`src/rtl/arf156b040e2r2w0cbbehbaa4acw_wr_stage_if.sv`:
```
// Purpose: two-port write-request bus into the latch register file write stage.
// Latency: none, wires only.
// Backpressure: wr_rdy is driven by the stage; the master holds a request until wr_rdy=1.
interface arf156b040e2r2w0cbbehbaa4acw_wr_stage_if #(
  parameter int AW    = 8,
  parameter int WIDTH = 40
) ();
  logic             wr0_en;
  logic [AW-1:0]    wr0_addr;
  logic [WIDTH-1:0] wr0_data;
  logic             wr1_en;
  logic [AW-1:0]    wr1_addr;
  logic [WIDTH-1:0] wr1_data;
  logic             wr_rdy;

  modport master (
    output wr0_en, wr0_addr, wr0_data,
    output wr1_en, wr1_addr, wr1_data,
    input  wr_rdy
  );

  modport slave (
    input  wr0_en, wr0_addr, wr0_data,
    input  wr1_en, wr1_addr, wr1_data,
    output wr_rdy
  );
endinterface

```
`src/rtl/arf156b040e2r2w0cbbehbaa4acw_wr_stage.sv`:
```
// Purpose: stage both write ports, decode to one-hot word-lines, resolve collisions, drop out-of-range.
// Latency: request accepted at edge N drives wl/wd during cycle N..N+1.
// Backpressure: stall freezes the stage and blanks word-lines; wr_rdy = ~stall.
module arf156b040e2r2w0cbbehbaa4acw_wr_stage #(
  parameter int ENTRIES = 156,
  parameter int WIDTH   = 40,
  parameter int AW      = 8
) (
  input  logic                 clk,
  input  logic                 rst,
  input  logic                 i_stall,
  arf156b040e2r2w0cbbehbaa4acw_wr_stage_if.slave i_wr,
  output logic [ENTRIES-1:0]   o_wl0,
  output logic [WIDTH-1:0]     o_wd0,
  output logic [ENTRIES-1:0]   o_wl1,
  output logic [WIDTH-1:0]     o_wd1,
  output logic                 o_collide,
  output logic                 o_oob_err,
  output logic [7:0]           o_oob_cnt,
  output logic [15:0]          o_wr_cnt
);
  localparam logic [AW:0] LP_ENT = (AW+1)'(ENTRIES);

  logic               r_vld0, r_vld1;
  logic [ENTRIES-1:0] r_wl0, r_wl1;
  logic [WIDTH-1:0]   r_wd0, r_wd1;
  logic               r_collide;
  logic               r_oob_err;
  logic [7:0]         r_oob_cnt;
  logic [15:0]        r_wr_cnt;

  logic               w_inr0, w_inr1, w_oob0, w_oob1, w_col;
  logic               w_take0;
  logic [ENTRIES-1:0] w_dec0, w_dec1;
  logic [1:0]         w_oob_inc;
  logic [8:0]         w_oob_sum;
  logic [15:0]        w_wr_inc;

  // Request classification, collision detect and one-hot decode.
  always_comb begin
    w_inr0    = i_wr.wr0_en && ({1'b0, i_wr.wr0_addr} < LP_ENT);
    w_inr1    = i_wr.wr1_en && ({1'b0, i_wr.wr1_addr} < LP_ENT);
    w_oob0    = i_wr.wr0_en && !w_inr0;
    w_oob1    = i_wr.wr1_en && !w_inr1;
    // Port 1 wins a same-entry collision, so port 0 is the one squashed.
    w_col     = w_inr0 && w_inr1 && (i_wr.wr0_addr == i_wr.wr1_addr);
    w_take0   = w_inr0 && !w_col;
    w_dec0    = {{(ENTRIES-1){1'b0}}, 1'b1} << i_wr.wr0_addr;
    w_dec1    = {{(ENTRIES-1){1'b0}}, 1'b1} << i_wr.wr1_addr;
    w_oob_inc = {1'b0, w_oob0} + {1'b0, w_oob1};
    w_oob_sum = {1'b0, r_oob_cnt} + {7'b0, w_oob_inc};
    w_wr_inc  = {15'b0, r_vld0} + {15'b0, r_vld1};
  end

  // S1 stage register: reload on every unstalled edge, hold while stalled.
  always_ff @(posedge clk) begin
    if (rst) begin
      r_vld0    <= 1'b0;
      r_vld1    <= 1'b0;
      r_wl0     <= '0;
      r_wl1     <= '0;
      r_wd0     <= '0;
      r_wd1     <= '0;
      r_collide <= 1'b0;
    end else if (!i_stall) begin
      r_vld0    <= w_take0;
      r_vld1    <= w_inr1;
      r_wl0     <= w_take0 ? w_dec0 : '0;
      r_wl1     <= w_inr1  ? w_dec1 : '0;
      r_collide <= w_col;
      if (w_inr0) r_wd0 <= i_wr.wr0_data;
      if (w_inr1) r_wd1 <= i_wr.wr1_data;
    end
  end

  // Status counters: wr_cnt counts word-lines just presented, oob counts at capture.
  always_ff @(posedge clk) begin
    if (rst) begin
      r_oob_err <= 1'b0;
      r_oob_cnt <= '0;
      r_wr_cnt  <= '0;
    end else if (!i_stall) begin
      r_wr_cnt <= r_wr_cnt + w_wr_inc;
      if (w_oob0 || w_oob1) begin
        r_oob_err <= 1'b1;
        r_oob_cnt <= w_oob_sum[8] ? 8'hFF : w_oob_sum[7:0];
      end
    end
  end

  // Output drive: word-lines and collide blanked while the array is busy.
  always_comb begin
    i_wr.wr_rdy = !i_stall;
    o_wl0       = r_wl0 & {ENTRIES{!i_stall}};
    o_wl1       = r_wl1 & {ENTRIES{!i_stall}};
    o_wd0       = r_wd0;
    o_wd1       = r_wd1;
    o_collide   = r_collide && !i_stall;
    o_oob_err   = r_oob_err;
    o_oob_cnt   = r_oob_cnt;
    o_wr_cnt    = r_wr_cnt;
  end
endmodule

```
`src/flat_wrapper.sv`:
```
// flat-port wrapper written by rule: the top's interface ports become plain ports
module arf156b040e2r2w0cbbehbaa4acw_wr_stage_flat 
#(
  parameter int ENTRIES = 156,
  parameter int WIDTH   = 40,
  parameter int AW      = 8
)
  (clk, rst, i_stall, o_wl0, o_wd0, o_wl1, o_wd1, o_collide, o_oob_err, o_oob_cnt, o_wr_cnt, i_wr_wr0_en, i_wr_wr0_addr, i_wr_wr0_data, i_wr_wr1_en, i_wr_wr1_addr, i_wr_wr1_data, i_wr_wr_rdy);
  arf156b040e2r2w0cbbehbaa4acw_wr_stage_if #(.AW(AW), .WIDTH(WIDTH)) i_wr_i ();
  input  logic clk;
  input  logic rst;
  input  logic i_stall;
  output logic [ENTRIES-1:0] o_wl0;
  output logic [WIDTH-1:0] o_wd0;
  output logic [ENTRIES-1:0] o_wl1;
  output logic [WIDTH-1:0] o_wd1;
  output logic o_collide;
  output logic o_oob_err;
  output logic [7:0] o_oob_cnt;
  output logic [15:0] o_wr_cnt;
  input wire logic [$bits(i_wr_i.wr0_en)-1:0] i_wr_wr0_en;
  input wire logic [$bits(i_wr_i.wr0_addr)-1:0] i_wr_wr0_addr;
  input wire logic [$bits(i_wr_i.wr0_data)-1:0] i_wr_wr0_data;
  input wire logic [$bits(i_wr_i.wr1_en)-1:0] i_wr_wr1_en;
  input wire logic [$bits(i_wr_i.wr1_addr)-1:0] i_wr_wr1_addr;
  input wire logic [$bits(i_wr_i.wr1_data)-1:0] i_wr_wr1_data;
  output wire logic [$bits(i_wr_i.wr_rdy)-1:0] i_wr_wr_rdy;
  assign i_wr_i.wr0_en = i_wr_wr0_en;
  assign i_wr_i.wr0_addr = i_wr_wr0_addr;
  assign i_wr_i.wr0_data = i_wr_wr0_data;
  assign i_wr_i.wr1_en = i_wr_wr1_en;
  assign i_wr_i.wr1_addr = i_wr_wr1_addr;
  assign i_wr_i.wr1_data = i_wr_wr1_data;
  assign i_wr_wr_rdy = i_wr_i.wr_rdy;
  arf156b040e2r2w0cbbehbaa4acw_wr_stage #(.ENTRIES(ENTRIES), .WIDTH(WIDTH), .AW(AW)) u_core (.clk(clk), .rst(rst), .i_stall(i_stall), .i_wr(i_wr_i), .o_wl0(o_wl0), .o_wd0(o_wd0), .o_wl1(o_wl1), .o_wd1(o_wd1), .o_collide(o_collide), .o_oob_err(o_oob_err), .o_oob_cnt(o_oob_cnt), .o_wr_cnt(o_wr_cnt));
endmodule
```
`config.mk`:
```
export PLATFORM = ihp-sg13g2
export DESIGN_NAME = arf156b040e2r2w0cbbehbaa4acw_wr_stage_flat
export DESIGN_NICKNAME = d
export VERILOG_FILES = /design/src/rtl/arf156b040e2r2w0cbbehbaa4acw_wr_stage_if.sv /design/src/rtl/arf156b040e2r2w0cbbehbaa4acw_wr_stage.sv /design/src/flat_wrapper.sv
export SDC_FILE = /design/constraint.sdc
export NUM_CORES = 1
export LEC_CHECK = 0
export ABC_CLOCK_PERIOD_IN_PS = 1550
export BUFFER_PORTS_ARGS = -buffer_cell sg13g2_buf_2
export CORE_MARGIN = 20
export CORE_UTILIZATION = 35
export CTS_BUF_LIST = sg13g2_buf_4 sg13g2_buf_8 sg13g2_buf_16
export DETAILED_ROUTE_END_ITERATION = 16
export RECOVER_POWER = 50
export SETUP_SLACK_MARGIN = 0.15
export SLEW_MARGIN = 25
export SYNTH_ARGS = -nofsm -noshare
export SYNTH_HDL_FRONTEND = slang
export SYNTH_SLANG_ARGS = --single-unit
```
`constraint.sdc`:
```
create_clock -name clk -period 1.55 [get_ports clk]
set_input_delay 0.465 -clock clk [delete_from_list [all_inputs] [get_ports clk]]
set_output_delay 0.465 -clock clk [all_outputs]
set_load 0.02 [all_outputs]
```
Word-level counts from Yosys, hierarchy flattened

Cells that the tools add are included.

Register bits: 420
Bits in latches: 0
Bits in writable memories: 0
ROM bits: 0
Input port bits: 101
Output and inout port bits: 419
Word-level logic and storage cells: 41
Memories: 0

Add/sub/neg operators: 4
$mul: 0
Divide/modulo/power cells: 0
$lt $le $gt $ge: 2
Eq/ne operators: 1
Shift operators: 2
Multiplexer cells: 3
Bitwise operators: 3
Reduce and logical (&&, ||, !) cells: 16

Operators by type and width:

| operator                                                             | number |
|---|---|
| 156-bit AND                                                          | 2 |
| 156-bit two-way mux                                                  | 2 |
| 1-bit by 8-bit left shift with 156-bit output (first input constant) | 2 |
| 16-bit adder                                                         | 1 |
| 8-bit < comparator (second input constant)                           | 2 |
| 8-bit by 2-bit adder with 9-bit output                               | 1 |
| 8-bit equality test                                                  | 1 |
| 1-bit logical AND                                                    | 8 |
| 8-bit two-way mux                                                    | 1 |
| 2-bit AND reduction                                                  | 3 |
| 1-bit by 1-bit adder with 2-bit output                               | 2 |
| 1-bit logical NOT                                                    | 4 |
| 1-bit logical OR                                                     | 1 |
| 1-bit inverter                                                       | 1 |

Logic depth before layout (Yosys ltp)

Gate-level depths: netlist of run 1.

Depth in word-level cells: 7
Mapped depth: 9
Mapped depth without buffers: 5

Worst setup path after synthesis of run 1

Ideal clock, no wire load.

Kind: input to output
Start: input i_stall
End: output o_wl0[100]
Arrival time: 1.158 ns
Required time: 1.085 ns
Path slack: -0.073 ns
Stages on the path: 6
Buffers on the path: 5
Cells stage by stage: buf_2 > buf_8 > buf_2 > buf_1 > buf_1 > nor2b_1

Cells in the longest elaborated chain, start to end: 2

RTL lines:

| element           | RTL line                                    | text |
|---|---|---|
| from (decl)       | flat_wrapper.sv:12                          | `input logic i_stall;` |
| 1-bit logical NOT | -                                           |  |
| 156-bit AND       | arf156b040e2r2w0cbbehbaa4acw_wr_stage.sv:94 | `o_wl0 = r_wl0 & {ENTRIES{!i_stall}};` |
| to (decl)         | flat_wrapper.sv:13                          | `output logic [ENTRIES-1:0] o_wl0;` |

No other way between the ends.

Final worst setup path of run 1

Start: input i_stall
End: output o_wl1[140]

Cells in the longest elaborated chain, start to end: 2

RTL lines:

| element           | RTL line                                    | text |
|---|---|---|
| 1-bit logical NOT | -                                           |  |
| 156-bit AND       | arf156b040e2r2w0cbbehbaa4acw_wr_stage.sv:95 | `o_wl1 = r_wl1 & {ENTRIES{!i_stall}};` |
| to (decl)         | flat_wrapper.sv:15                          | `output logic [ENTRIES-1:0] o_wl1;` |

No other way between the ends.

==> results.py, run 1 <==
metrics = {
    "global_routing": {
        "grt_pass1_wl_um": 154300,
        "overflow": 0,
        "grt_pass1_vias": 19790,
        "grt_usage_pct": 10.15,
        "antenna_found_initial": 0,
        "grt_max_degree": 9,
    },
    "layout": {
        "fin_area_mm2": 0.05654,
        "utilization_pct": 54.23,
        "nNetsFinal": 3637,
        "register_area_mm2": 0.02058,
        "diodes": 0,
        "syn2layout_area_growth_pct": 53.26,
        "fillers": 5578,
        "multi_input_area_mm2": 0.01473,
        "drive_gt1_share_pct": 28.97,
    },
    "timing": {
        "maxSlewViolCount": 0,
        "finalSetupViolations": 13,
        "tightestPinTransition_ns": 0.2692,
        "slew_headroom_pct": 89.27,
        "finalHoldViolCount": 0,
        "worst_slack_ns": -0.01904,
        "tns_ns": -0.09559,
        "skew_ns": 0.004344,
        "finalCriticalPeriod_ns": 1.569,
        "fin_hold_ws_ns": 0.2822,
        "grt_setup_unrepaired": "yes",
        "drv_fanout": 0,
        "fmaxAchievable_ghz": 0.6373,
        "layout_worst_path_cycle_share_pct": 101.2,
    },
    "worst_setup_path": {
        "worstSetupPathType": "primary input to output port",
        "critPathRequiredTime_ns": 1.08,
        "crit_chain": "buf_16, buf_16, buf_2, buf_16, buf_16, nor2b_2, buf_8",
        "cpMostUsedCell": "buf_16",
        "path_buf_inv": 6,
        "r2r-start": "u_core.o_wr_cnt[2]",
        "start_kind": "primary input",
        "arrival_ns": 1.10,
        "cp-end-kind": "output port",
        "cp_max_fo": 8,
        "path_delay_family": "buffers and inverters",
        "startpoint": "i_stall",
        "cpPeakStageDelay_ns": 0.11,
        "slowest_stage": "nor2b_2",
    },
    "drt": {
        "wl_metal3_um": 52130,
        "drtIter0Drc": 850,
        "wl_per_cell_um": 30.91,
        "vias_per_cell": 5.406,
        "drc": 0,
        "drtPass1Iterations": 5,
        "drt-total-wl_um": 109300,
        "ant_nets": 0,
        "dr_total_vias": 19130,
        "wl_metal2_um": 54460,
        "wl_metal4_um": 2732,
    },
    "placement": {
        "dpl_cell_area_mm2": 0.04802,
        "portBuffers": 519,
        "gp_congestion": 0.6420,
        "post-dp-hpwl_um": 84600,
    },
    "status": {
        "violations": "negative setup slack",
        "outcome": "complete, but fails checks",
    },
    "power": {
        "vdd_drop_max_uv": 9851,
        "power.leakage_uw": 3.492,
        "p_total_uw": 25980,
        "power_density_mw_per_mm2": 459.5,
    },
    "floorplan": {
        "die_h_um": 364.7,
        "ios": 520,
        "num_rows": 85,
        "die_w_um": 364.7,
        "coreArea_mm2": 0.1043,
        "dieArea_mm2": 0.1330,
        "start_util_pct": 35.39,
        "nWellTaps": 0,
    },
    "logic_synthesis": {
        "syn_area_per_cell_um2": 16.42,
        "yosys.area.top_type": "dfrbpq_1",
        "netlist_area_mm2": 0.03689,
        "yosys_warnings": 1,
        "ys_top_cells_by_count": "dfrbpq_1, nand2_1, nor2b_1",
        "synth_top_area_share_pct": 55.78,
        "netlist_instances": 2247,
        "synth.distinct_cells": 37,
        "synth.area.top_cells": "dfrbpq_1, nor2b_1, nand2_1",
        "synth.most_common_cell": "dfrbpq_1",
        "ys_ff_latch": 420,
        "synth_ff_type": "dfrbpq_1",
        "ys_seq_area_share_pct": 55.78,
    },
    "clock_tree": {
        "root_buffer": "buf_16",
        "cts.sinks": 420,
        "cts_max_level": 3,
        "tritoncts": "done",
        "cts_buffers": 62,
        "cts_buffer_depth": 3,
        "clk_pin_slew_ns": 0.02,
        "hold_buffers": 0,
        "clk_latency_ns": 0.29,
    },
    "min_path": {
        "hp-start": "u_core.r_wl0[38]",
        "hold_class": "register to register",
    },
    "flow_run": {
        "drv_cap": 0,
    },
}
==> metal layers <==
metal	global-route usage (%)	share of wire, %	up-vias
Metal3	17.86	48	379
Metal1	-	-	9954
Metal5	0	0.020	-
Metal2	23.01	50	8793
Metal4	0.1750	2.5	2
==> through the flow <==
stage	setup WS (ns)	std cells
2_1_floorplan	-0.01929	2666
3_3_place_gp	-0.2043	3410
3_5_place_dp	-0.3775	3413
4_1_cts	-0.03881	3513
5_1_grt	-0.1010	3538
6_report	-0.01904	3538
==> cell families after synthesis <==
group                  synth area share [%]
AND/OR/NAND/NOR                       25.12
other                               0.01967
multiplexers                         0.1476
buffers and inverters                 6.906
XOR/XNOR                             0.9444
AO/OA/AOI/OAI                         11.08
flip-flops                            55.78
==> worst reg2reg max path: stages (launching register included) <==
cell      delay (ns)
dfrbpq_1        0.21
and2_1          0.16
nand4_1         0.15
nor4_1          0.17
buf_1           0.15
nand3_1         0.11
mux2_1          0.14
==> report_power, final <==
group / internal (uW) / switching (uW) / total, uW
sequential: 14800 / 42.0 / 14800
combinational: 823 / 913 / 1740
clock: 6100 / 3300 / 9400
==> flip-flops by register name, indices dropped and copies added (netlist names) <==
signal            flops
u_core.o_wr_cnt      16
u_core.o_wd0         40
u_core.r_wl0        156
u_core.r_wl1        156
u_core.o_wd1         40
u_core.r_vld0         1
u_core.r_collide      1
u_core.o_oob_cnt      8
u_core.r_vld1         1
u_core.o_oob_err      1
==> what timing repair did <==
item	CTS	global route
pin swaps	0	11
setup endpoints to repair	323	526
setup buffers	34	25
gates resized for setup	346	268
gates cloned	0	0
==> layout by cell type, fill, tap and decap left out, types with 2 or more instances in the layout <==
cell	instances
dfrbpq_1	420
tiehi	420
buf_1	370
nand2_1	361
buf_2	333
nor2b_2	248
buf_8	223
nor2_1	222
a21oi_1	183
a22oi_1	157
buf_16	142
nand3_1	102
nor2b_1	78
o21ai_1	71
buf_4	47
nand4_1	22
nor2_2	20
nor3_1	18
xnor2_1	18
and2_1	13
inv_1	12
nand2b_1	6
xor2_1	6
and3_1	5
or2_1	5
nor4_1	5
a21o_1	4
nand3b_1	4
nand2_2	4
mux2_1	3
and4_1	3
nor3_2	2
or4_1	2
a221oi_1	2
==> layout make-up <==
class / instances / share of cell area (%)
clock buffers: 65 / 5.215
clock inverters: 1 / 0.01925
repair buffers: 1051 / 26.80
multi-input cells: 1568 / 26.05
inverters: 13 / 0.1284
flip-flops and latches: 420 / 36.39
tie cells: 420 / 5.391
==> path summary, 6_finish.rpt <==
kind / endpoint / slack [ns] / cells after the start
max reg2reg: u_core.o_wr_cnt[15] / 0.33 / 6
max: o_wl1[140] / -0.02 / 7
min reg2reg: u_core.r_wl0[38] / 0.28 / 2
min: u_core.r_wl0[38] / 0.28 / 2
Power figures use the tool's default switching activity.
==> run 2, diff against run 1 <==
TNS_END_PERCENT = 20   (was unset)
==> results.py, run 2 (same netlist as run 1, synthesis figures left out) <==
metrics = {
    "placement": {
        "gp_congestion": 0.6420,
        "post-dp-hpwl_um": 84600,
        "portBuffers": 519,
        "pre_cts_ws_ns": -0.3775,
    },
    "worst_setup_path": {
        "worstSetupPathType": "primary input to output port",
        "cp_max_fo": 8,
        "start_kind": "primary input",
        "cp-end-kind": "output port",
        "r2r_setup_slack_ns": 0.33,
        "arrival_ns": 1.10,
        "reg2reg_to": "u_core.o_wr_cnt[15]",
        "r2r-start": "u_core.o_wr_cnt[2]",
        "critPathRequiredTime_ns": 1.08,
        "reg2reg_depth": 6,
    },
    "timing": {
        "tightestPinTransition_ns": 0.2901,
        "tns_ns": -0.02690,
        "drv_fanout": 0,
        "maxSlewViolCount": 0,
        "grt_setup_unrepaired": "yes",
        "layout_worst_path_cycle_share_pct": 100.7,
        "finalHoldViolCount": 0,
        "skew_ns": 0.004891,
        "fmaxAchievable_ghz": 0.6408,
        "slew_headroom_pct": 88.43,
        "finalCriticalPeriod_ns": 1.561,
        "worst_slack_ns": -0.01057,
        "finalSetupViolations": 5,
    },
    "global_routing": {
        "grt_max_degree": 9,
        "grt_pass1_vias": 19670,
        "overflow": 0,
        "grt_usage_pct": 10.16,
        "grt_pass1_wl_um": 154000,
        "antenna_found_initial": 0,
    },
    "clock_tree": {
        "tritoncts": "done",
        "cts_max_level": 3,
        "cts_buffers": 62,
        "root_buffer": "buf_16",
        "clk_pin_slew_ns": 0.02,
        "hold_buffers": 0,
        "clk_latency_ns": 0.29,
        "cts_buffer_depth": 3,
        "cts.sinks": 420,
    },
    "drt": {
        "wl_per_cell_um": 31.35,
        "ant_nets": 0,
        "drtPass1Iterations": 4,
        "drt-total-wl_um": 110200,
        "dr_total_vias": 19200,
        "drc": 0,
        "vias_per_cell": 5.461,
        "drtIter0Drc": 851,
    },
    "power": {
        "p_total_uw": 25910,
        "power.leakage_uw": 3.503,
        "vdd_drop_max_uv": 9797,
        "power_density_mw_per_mm2": 458.6,
    },
    "min_path": {
        "whs_endpoint": "u_core.r_wl0[38]",
        "hp-start": "u_core.r_wl0[38]",
        "whs_path_depth": 2,
        "hold_class": "register to register",
    },
    "layout": {
        "diodes": 0,
        "final_cell_mix": "dfrbpq_1, tiehi, nand2_1",
        "nNetsFinal": 3614,
        "top_regs": "u_core.r_wl0 x156, u_core.r_wl1 x156",
        "syn2layout_area_growth_pct": 53.17,
        "drive_gt1_share_pct": 27.94,
    },
    "floorplan": {
        "dieArea_mm2": 0.1330,
        "die_h_um": 364.7,
        "nWellTaps": 0,
        "ios": 520,
        "start_util_pct": 35.39,
        "num_rows": 85,
        "die_w_um": 364.7,
        "coreArea_mm2": 0.1043,
    },
    "flow_run": {
        "drv_cap": 0,
    },
    "status": {
        "violations": "negative setup slack",
        "outcome": "complete, but fails checks",
    },
}
run 2: cell types whose count changed in the layout (fill, tap and decap cells not counted), moves of 9 or more:
cell / delta
buf_2: -43
buf_8: +35
nor2b_1: +17
nor2b_2: -17
buf_1: -9
run 2: where the power goes:
part / internal (uW) / total (uW) / switching [uW]
registers: 14800 / 14800 / 42.1
logic: 770 / 1670 / 899
clock network: 6100 / 9400 / 3300
total: 21700 / 25900 / 4240
run 2: metrics by stage:
stage,util (%),std cells,cell area [um^2],hold WS (ns)
after floorplan,-,2666,40540,0.2601
after global placement,46.04,3410,48000,0.2718
after detailed placement,46.06,3413,48020,0.2760
after CTS,52.68,3496,54920,0.2649
after global routing,54.20,3515,56510,0.2686
final,54.20,3515,56510,0.2824
run 2: layout make-up:
class / count / area (um^2)
Sequential cell: 420 / 20580
Fill cell: 5564 / 47750
Clock inverter: 1 / 10.89
Multi-Input combinational cell: 1568 / 14630
Clock buffer: 65 / 2948
Tie cell: 420 / 3048
Timing Repair Buffer: 1028 / 15220
Inverter: 13 / 72.58
run 2: worst max-delay path, cell delays in order:
cell	delay, ns
buf_16	0.07
buf_16	0.09
buf_16	0.09
buf_16	0.08
buf_1	0.07
nor2b_1	0.09
buf_2	0.13
run 2: worst max-delay path by stage:
stage / end / slack, ns / start
after floorplan: o_wl0[0] / -0.02 / i_stall
after CTS: o_wl0[55] / -0.04 / i_stall
final: o_wl1[17] / -0.01 / i_stall
after detailed placement: o_wl0[73] / -0.38 / i_stall
after global routing: o_wl1[117] / -0.11 / i_stall
after global placement: u_core.o_wd1[34] / -0.20 / i_stall
run 2: routing by layer:
metal | global-route usage, % | vias to the layer above | wire, um
Metal2 | 23.12 | 8888 | 54810
Metal4 | 0.1114 | 2 | 3054
Metal1 | - | 9920 | -
Metal3 | 17.86 | 385 | 52330
Metal5 | 0 | - | 6
run 2: timing repair:
item / in CTS / in global routing
gates resized for setup: 356 / 247
setup buffers: 17 / 19
pin swaps: 0 / 19
cloned: 0 / 0
setup endpoints to repair: 323 / 480
==> run 3, diff against run 2 <==
BUFFER_PORTS_ARGS = -buffer_cell sg13g2_buf_4   (was -buffer_cell sg13g2_buf_2)
==> results.py, run 3 (same netlist as run 1, synthesis figures left out) <==
metrics = {
    "drt": {
        "ant_nets": 0,
        "drt-total-wl_um": 108400,
        "drtPass1Iterations": 5,
        "vias_per_cell": 5.391,
        "drtIter0Drc": 937,
        "drc": 0,
        "dr_total_vias": 18760,
        "wl_per_cell_um": 31.15,
    },
    "placement": {
        "portBuffers": 519,
        "gp_congestion": 0.6404,
        "dpl_cell_area_mm2": 0.05078,
        "post-dp-hpwl_um": 88100,
    },
    "power": {
        "power_density_mw_per_mm2": 448.3,
        "power.leakage_uw": 3.461,
        "vdd_drop_max_uv": 11360,
        "p_total_uw": 25870,
    },
    "global_routing": {
        "grt_usage_pct": 10.38,
        "antenna_found_initial": 0,
        "grt_max_degree": 9,
        "grt_pass1_wl_um": 157600,
        "grt_pass1_vias": 19900,
        "overflow": 0,
    },
    "clock_tree": {
        "clk_latency_ns": 0.29,
        "cts.sinks": 420,
        "cts_buffer_depth": 3,
        "cts_max_level": 3,
        "root_buffer": "buf_16",
        "cts_buffers": 62,
        "clk_pin_slew_ns": 0.03,
        "tritoncts": "done",
        "hold_buffers": 0,
    },
    "layout": {
        "fin_area_mm2": 0.05771,
        "nNetsFinal": 3579,
        "top_regs": "u_core.r_wl0 x156, u_core.r_wl1 x156",
        "drive_gt1_share_pct": 32.01,
        "final_cell_mix": "dfrbpq_1, tiehi, nand2_1",
        "fillers": 5495,
        "diodes": 0,
        "syn2layout_area_growth_pct": 56.41,
    },
    "floorplan": {
        "dieArea_mm2": 0.1330,
        "start_util_pct": 35.39,
        "coreArea_mm2": 0.1043,
        "nWellTaps": 0,
        "die_w_um": 364.7,
        "num_rows": 85,
        "ios": 520,
        "die_h_um": 364.7,
    },
    "worst_setup_path": {
        "reg2reg_depth": 6,
        "startpoint": "i_stall",
        "critPathRequiredTime_ns": 1.08,
        "r2r-start": "u_core.o_wr_cnt[2]",
        "worstSetupPathType": "primary input to output port",
        "cp-end-kind": "output port",
        "endpoint": "o_wl1[112]",
        "start_kind": "primary input",
        "r2r_setup_slack_ns": 0.29,
        "reg2reg_to": "u_core.o_wr_cnt[15]",
        "cp_max_fo": 7,
        "arrival_ns": 1.17,
    },
    "timing": {
        "layout_worst_path_cycle_share_pct": 105.5,
        "drv_fanout": 0,
        "grt_setup_unrepaired": "yes",
        "fmaxAchievable_ghz": 0.6118,
        "fin_hold_ws_ns": 0.2833,
        "tightestPinTransition_ns": 0.3249,
        "worst_slack_ns": -0.08458,
        "maxSlewViolCount": 0,
        "finalCriticalPeriod_ns": 1.635,
        "skew_ns": 0.004090,
        "slew_headroom_pct": 87.04,
        "finalHoldViolCount": 0,
        "finalSetupViolations": 135,
    },
    "status": {
        "outcome": "complete, but fails checks",
        "violations": "negative setup slack",
    },
    "min_path": {
        "hold_class": "register to register",
    },
    "flow_run": {
        "drv_cap": 0,
    },
}
[run 3: worst min-delay path by stage]
stage | startpoint | endpoint | slack [ns] | depth (start not counted)
6_report | u_core.r_wl0[97] | u_core.r_wl0[97] | 0.28 | 2
3_5_place_dp | u_core.r_wl0[43] | u_core.r_wl0[43] | 0.27 | 2
4_1_cts | i_wr_wr0_data[39] | u_core.o_wd0[39] | 0.28 | 3
5_1_grt | i_wr_wr1_data[19] | u_core.o_wd1[19] | 0.27 | 3
3_3_place_gp | u_core.r_wl0[34] | u_core.r_wl0[34] | 0.27 | 2
2_1_floorplan | u_core.r_wl0[100] | u_core.r_wl0[100] | 0.26 | 2
[run 3: layer usage]
| metal | global-route usage [%] | routed length (um) |
|---|---|---|
| Metal3 | 17.88 | 51670 |
| Metal5 | 0.06155 | 213 |
| Metal2 | 24.01 | 54230 |
| Metal4 | 0.1114 | 2287 |
[run 3: final cells by class]
class / count / area, um^2 / share of cell area (%)
Clock buffer: 65 / 2948 / 5.109
Clock inverter: 1 / 10.89 / 0.01886
Inverter: 13 / 72.58 / 0.1258
Multi-Input combinational cell: 1568 / 14730 / 25.52
Sequential cell: 420 / 20580 / 35.65
Tie cell: 420 / 3048 / 5.282
Timing Repair Buffer: 993 / 16330 / 28.29
[run 3: worst max-delay path: stages]
cell     delay [ns]
buf_16         0.06
buf_16         0.07
buf_16         0.08
buf_16         0.07
buf_16         0.08
buf_16         0.08
buf_8          0.08
nor2b_2        0.07
buf_8          0.10
[run 3: power by group]
part           switching [uW]  internal [uW]  total, uW
logic                     864            722       1590
clock network            3340           6100       9440
registers                45.4          14800      14800
total                    4250          21600      25900
[run 3: through the flow]
| step | cells | setup TNS [ns] | utilization [%] | setup slack (ns) |
|---|---|---|---|---|
| after floorplan | 2666 | -3.858 | - | -0.01929 |
| after global placement | 3399 | -21.60 | 48.65 | -0.1669 |
| after detailed placement | 3406 | -134.54 | 48.70 | -0.5933 |
| after CTS | 3478 | -10.04 | 54.94 | -0.1013 |
| after global routing | 3480 | -15.45 | 55.35 | -0.1435 |
| final | 3480 | -4.258 | 55.35 | -0.08458 |
[run 3: repair_timing]
action / CTS / global route
gates resized for setup: 486 / 61
setup endpoints to repair: 403 / 372
setup buffers: 6 / 2
